==> src/rtl/program_loader.sv <==
// Boot/overlay loader: copies a block of disk words into the instruction/data RAM,
// one REQ/WRITE pair per word, with range checking and a per-word ack timeout.
module program_loader #(
  parameter int unsigned DATA_W    = 32,
  parameter int unsigned ADDR_W    = 10,
  parameter int unsigned MEM_DEPTH = 600,
  parameter int unsigned DISK_AW   = 16,
  parameter int unsigned TIMEOUT   = 255
) (
  input  logic               clk,
  input  logic               reset,
  input  logic               start,
  input  logic [DISK_AW-1:0] src_base,
  input  logic [ADDR_W-1:0]  dst_base,
  input  logic [ADDR_W-1:0]  length,
  output logic               disk_req,
  output logic [DISK_AW-1:0] disk_addr,
  input  logic               disk_ack,
  input  logic [DATA_W-1:0]  disk_data,
  output logic [DATA_W-1:0]  mem_dado,
  output logic [ADDR_W-1:0]  mem_endereco,
  output logic               mem_write,
  output logic               busy,
  output logic               done,
  output logic               error
);

  localparam int unsigned TCNT_W = $clog2(TIMEOUT + 1);
  localparam logic [TCNT_W-1:0] TLAST  = TCNT_W'(TIMEOUT - 1);
  localparam logic [ADDR_W:0]   DEPTH  = (ADDR_W + 1)'(MEM_DEPTH);

  typedef enum logic [2:0] {
    IDLE,
    REQ,
    WRITE,
    DONE,
    ERR
  } state_t;

  state_t              state;
  logic [DISK_AW-1:0]  src_q;
  logic [ADDR_W-1:0]   dst_q;
  logic [ADDR_W-1:0]   len_q;
  logic [ADDR_W-1:0]   idx;
  logic [TCNT_W-1:0]   tcnt;

  logic [ADDR_W:0]     end_addr;
  logic [ADDR_W-1:0]   idx_inc;

  // One extra bit so dst_base+length cannot wrap past the depth check.
  always_comb begin
    end_addr = {1'b0, dst_base} + {1'b0, length};
    idx_inc  = idx + 1'b1;
  end

  always_ff @(posedge clk or posedge reset) begin
    if (reset) begin
      state        <= IDLE;
      src_q        <= '0;
      dst_q        <= '0;
      len_q        <= '0;
      idx          <= '0;
      tcnt         <= '0;
      disk_req     <= 1'b0;
      disk_addr    <= '0;
      mem_dado     <= '0;
      mem_endereco <= '0;
      mem_write    <= 1'b0;
      busy         <= 1'b0;
      done         <= 1'b0;
      error        <= 1'b0;
    end else begin
      done      <= 1'b0;
      mem_write <= 1'b0;
      case (state)
        IDLE: begin
          if (start) begin
            src_q <= src_base;
            dst_q <= dst_base;
            len_q <= length;
            idx   <= '0;
            tcnt  <= '0;
            error <= 1'b0;
            busy  <= 1'b1;
            if (length == '0) begin
              state <= DONE;
            end else if (end_addr > DEPTH) begin
              state <= ERR;
            end else begin
              state     <= REQ;
              disk_req  <= 1'b1;
              disk_addr <= src_base;
            end
          end
        end
        REQ: begin
          if (disk_ack) begin
            mem_dado     <= disk_data;
            mem_endereco <= dst_q + idx;
            disk_req     <= 1'b0;
            mem_write    <= 1'b1;
            state        <= WRITE;
          end else if (tcnt == TLAST) begin
            disk_req <= 1'b0;
            state    <= ERR;
          end else begin
            tcnt <= tcnt + 1'b1;
          end
        end
        WRITE: begin
          // mem_write was raised on entry; the RAM captures on this edge.
          idx  <= idx_inc;
          tcnt <= '0;
          if (idx_inc == len_q) begin
            state <= DONE;
          end else begin
            state     <= REQ;
            disk_req  <= 1'b1;
            disk_addr <= src_q + DISK_AW'(idx_inc);
          end
        end
        DONE: begin
          done  <= 1'b1;
          busy  <= 1'b0;
          state <= IDLE;
        end
        ERR: begin
          error <= 1'b1;
          done  <= 1'b1;
          busy  <= 1'b0;
          state <= IDLE;
        end
        default: state <= IDLE;
      endcase
    end
  end

endmodule

==> config.mk <==
export PLATFORM = ihp-sg13g2
export DESIGN_NAME = program_loader
export DESIGN_NICKNAME = d
export VERILOG_FILES = /design/src/rtl/program_loader.sv
export SDC_FILE = /design/constraint.sdc
export NUM_CORES = 1
export LEC_CHECK = 0
export ABC_AREA = 1
export BUFFER_PORTS_ARGS = -buffer_cell sg13g2_buf_1
export CAP_MARGIN = 15
export CORE_ASPECT_RATIO = 1.4
export CORE_UTILIZATION = 30
export CTS_CLUSTER_DIAMETER = 120
export DETAILED_ROUTE_END_ITERATION = 7
export SYNTH_ARGS = -nofsm -noshare
export SYNTH_HDL_FRONTEND = slang
export SYNTH_SLANG_ARGS = --single-unit
==> constraint.sdc <==
create_clock -name clk -period 3 [get_ports clk]
set_input_delay 0.6 -clock clk [delete_from_list [all_inputs] [get_ports clk]]
set_output_delay 0.6 -clock clk [all_outputs]
set_load 0.05 [all_outputs]
==> impl_metrics.tcl <==
set metrics [dict create \
    drt_wl_total_um 22510 \
    violations "max-fanout violations" \
    synth.most_common_cell "dfrbpq_1" \
    multi_input_area_mm2 0.004681 \
    grt_usage_pct 5.863 \
    reg2reg_depth 14 \
    seq_area_mm2 0.005879 \
    rows 60 \
    cp_cell_sequence "nand3_1, nand2b_2, nor3_2, xnor2_1, xor2_1, nor4_1, nand4_1, o21ai_1, nor2_1, nand2_2, buf_1, buf_1, nand2_1, o21ai_1" \
    synth_top_area_share_pct 52.41 \
    synth-seq-cells 120 \
    setup_viol 0 \
    ys_types 31 \
    cts_setup_buffers 0 \
    overflow 0 \
    clk_path_buf_depth 3 \
    final_nets 977 \
    drc 0 \
    start_util_pct 30.39 \
    grt_max_degree 17 \
    ys.warnings.count 1 \
    fin_worst_skew_ns 0.005726 \
    postCtsHoldBufs 0 \
    synthTopCellsByCount "dfrbpq_1 (120), nand2_1 (110), inv_1 (81)" \
    dieArea_mm2 0.05234 \
    critPathLaunchType "flip-flop" \
    dr.pass1.iters 4 \
    grt_pass1_vias 5313 \
    seq_area_frac_synth_pct 52.41 \
    diodes 0 \
    place.gp.congestion 0.4827 \
    synth_nets 767 \
    r2r_setup_slack_ns 0.67 \
    numCtsBuffers 49 \
    slew_viol_final 0 \
    cap_violations 0 \
    yosysTopAreaCell "dfrbpq_1" \
    r2r-start "idx[1]$_DFFE_PP0P_" \
    dp_hpwl_um 17820 \
    final.setup.tns_ns 0 \
    clock-root-buffer "buf_8" \
    powerDensity_mw_per_mm2 560.3 \
    fp.coreArea_mm2 0.03690 \
    clkSinkCount 120 \
    cpMaxStageDelayCell "dfrbpq_1" \
    cts-resized-gates 0 \
    cp.required_ns 3.23 \
    crit_type "reg -> reg" \
    ios 135 \
    port-buffer-count 134 \
    num_vias 5156 \
    status "finished, violations left" \
    timing.slew.headroom_pct 80.58 \
    hold_viol_final 0 \
    initialDrtViolationCount 239 \
    area_growth_pct 23.67 \
    grt_pass1_wl_um 34940 \
    clk_pin_slew_worst_paths_ns 0.02 \
    synth.area.top_cells "dfrbpq_1 (52%), nand2_1 (7.1%), mux2_1 (7.0%)" \
    p_leak_uw 1.518 \
    antenna_left 0 \
    peakVddDrop_mv 4.197 \
    syn_area_per_cell_um2 16.14 \
    max_freq_mhz 429.9 \
    period_needed_ns 2.326 \
    post-place-ws_ns 0.3604 \
    timing.final.crit_share_pct 77.53 \
    endpoint "disk_addr[1]$_DFFE_PP0P_" \
    h-tree-depth 5 \
    die_w_um 198.4 \
    cts_tree "built" \
    worstPathArrival_ns 2.56 \
    slowest_delay_ns 0.26 \
    taps 0 \
    antenna_found_initial 0 \
    drv_fanout 1 \
    rsz0062_at_grt "false" \
    routedWlPerCell_um 24.71 \
    fillerInstances 2349 \
    startpoint "idx[1]$_DFFE_PP0P_" \
    synth_ff_type "dfrbpq_1" \
    layout_setup_ws_ns 0.6740 \
    synth_cells 695 \
    tightest_slew_ns 0.4869 \
    drt-vias-per-instance 5.660 \
    reg2reg_to "disk_addr[1]$_DFFE_PP0P_" \
    crit_fanout 8 \
    syn_area_mm2 0.01122 \
    drive_gt1_share_pct 6.806 \
    clk_latency_ns 0.36 \
    endpoint_kind "flip-flop" \
    min_path_type "reg -> reg" \
    die_y_um 263.8 \
]
## routing by layer
| layer | vias up | global-route usage [%] | wire [µm] |
|---|---|---|---|
| Metal1 | 2797 | - | - |
| Metal2 | 2303 | 15.01 | 12550 |
| Metal3 | 56 | 9.033 | 9684 |
| Metal4 | 0 | 0 | 283 |
| Metal5 | - | 0 | 0 |
## cell families after synthesis
kind of cell	share of synthesized area, %
AND/OR/NAND/NOR	18.51
buffers and inverters	5.856
XOR/XNOR	6.082
flip-flops	52.41
multiplexers	6.956
AO/OA/AOI/OAI	10.19
## sequential cells by signal, summed over array words and instances, names as in the netlist, 3 cells and up
| signal | cells |
|---|---|
| src_q | 16 |
| mem_endereco | 10 |
| mem_dado | 32 |
| idx | 10 |
| len_q | 10 |
| state | 3 |
| tcnt | 8 |
| disk_addr | 16 |
| dst_q | 10 |
## final cells by class
cell class                      instances  share of cell area (%)
Sequential cell                       120                   42.38
Multi-Input combinational cell        471                   33.75
Clock buffer                           49                   10.84
Timing Repair Buffer                  181                   9.483
Inverter                               82                   3.231
Clock inverter                          8                  0.3139
## where the power goes
part	total, µW	switching (µW)	internal [µW]
clock network	2200	618	1580
registers	3350	244	3100
logic	2220	1500	718
## worst max-delay path: cells and delay by family, from the launching register on
kind,cells,cell delay (ns)
AOI/OAI and AO/OA,2,0.13
xor gates and xnor gates,2,0.37
DFF,1,0.26
buffers and inverters,2,0.30
and+or+nand+nor,8,1.14
## worst min-delay path by stage
| stage | from | endpoint | cells after the start |
|---|---|---|---|
| after global placement | disk_addr[8]$_DFFE_PP0P_ | disk_addr[8]$_DFFE_PP0P_ | 2 |
| after floorplan | src_q[11]$_DFFE_PP0P_ | src_q[11]$_DFFE_PP0P_ | 2 |
| after detailed placement | disk_addr[8]$_DFFE_PP0P_ | disk_addr[8]$_DFFE_PP0P_ | 2 |
| after global routing | disk_addr[4]$_DFFE_PP0P_ | disk_addr[4]$_DFFE_PP0P_ | 2 |
| final | disk_addr[4]$_DFFE_PP0P_ | disk_addr[4]$_DFFE_PP0P_ | 2 |
| after CTS | disk_addr[3]$_DFFE_PP0P_ | disk_addr[3]$_DFFE_PP0P_ | 2 |
## metrics by stage
| step | cells | total power [µW] | hold slack (ns) | instance area, µm² | utilization [%] |
|---|---|---|---|---|---|
| floorplan | 695 | 5065 | 0.2679 | 11220 | - |
| global placement | 854 | 5574 | 0.2756 | 12320 | 33.39 |
| detailed placement | 854 | 5608 | 0.2772 | 12320 | 33.39 |
| CTS | 911 | 7848 | 0.2905 | 13870 | 37.59 |
| global route | 911 | 8177 | 0.3032 | 13870 | 37.59 |
| finish | 911 | 7772 | 0.2869 | 13870 | 37.59 |
## placed cells by master (no fill, tap or decap), drive strengths merged
master and instances:
a21o 6, a21oi 54, and2 1, and3 1
buf 230, dfrbpq 120, inv 90, mux2 43
nand2 115, nand2b 10, nand3 27, nand3b 4
nand4 7, nor2 75, nor2b 7, nor3 6
nor4 4, o21ai 63, or2 1, xnor2 23
xor2 24
(Power assumes the default switching activity.)
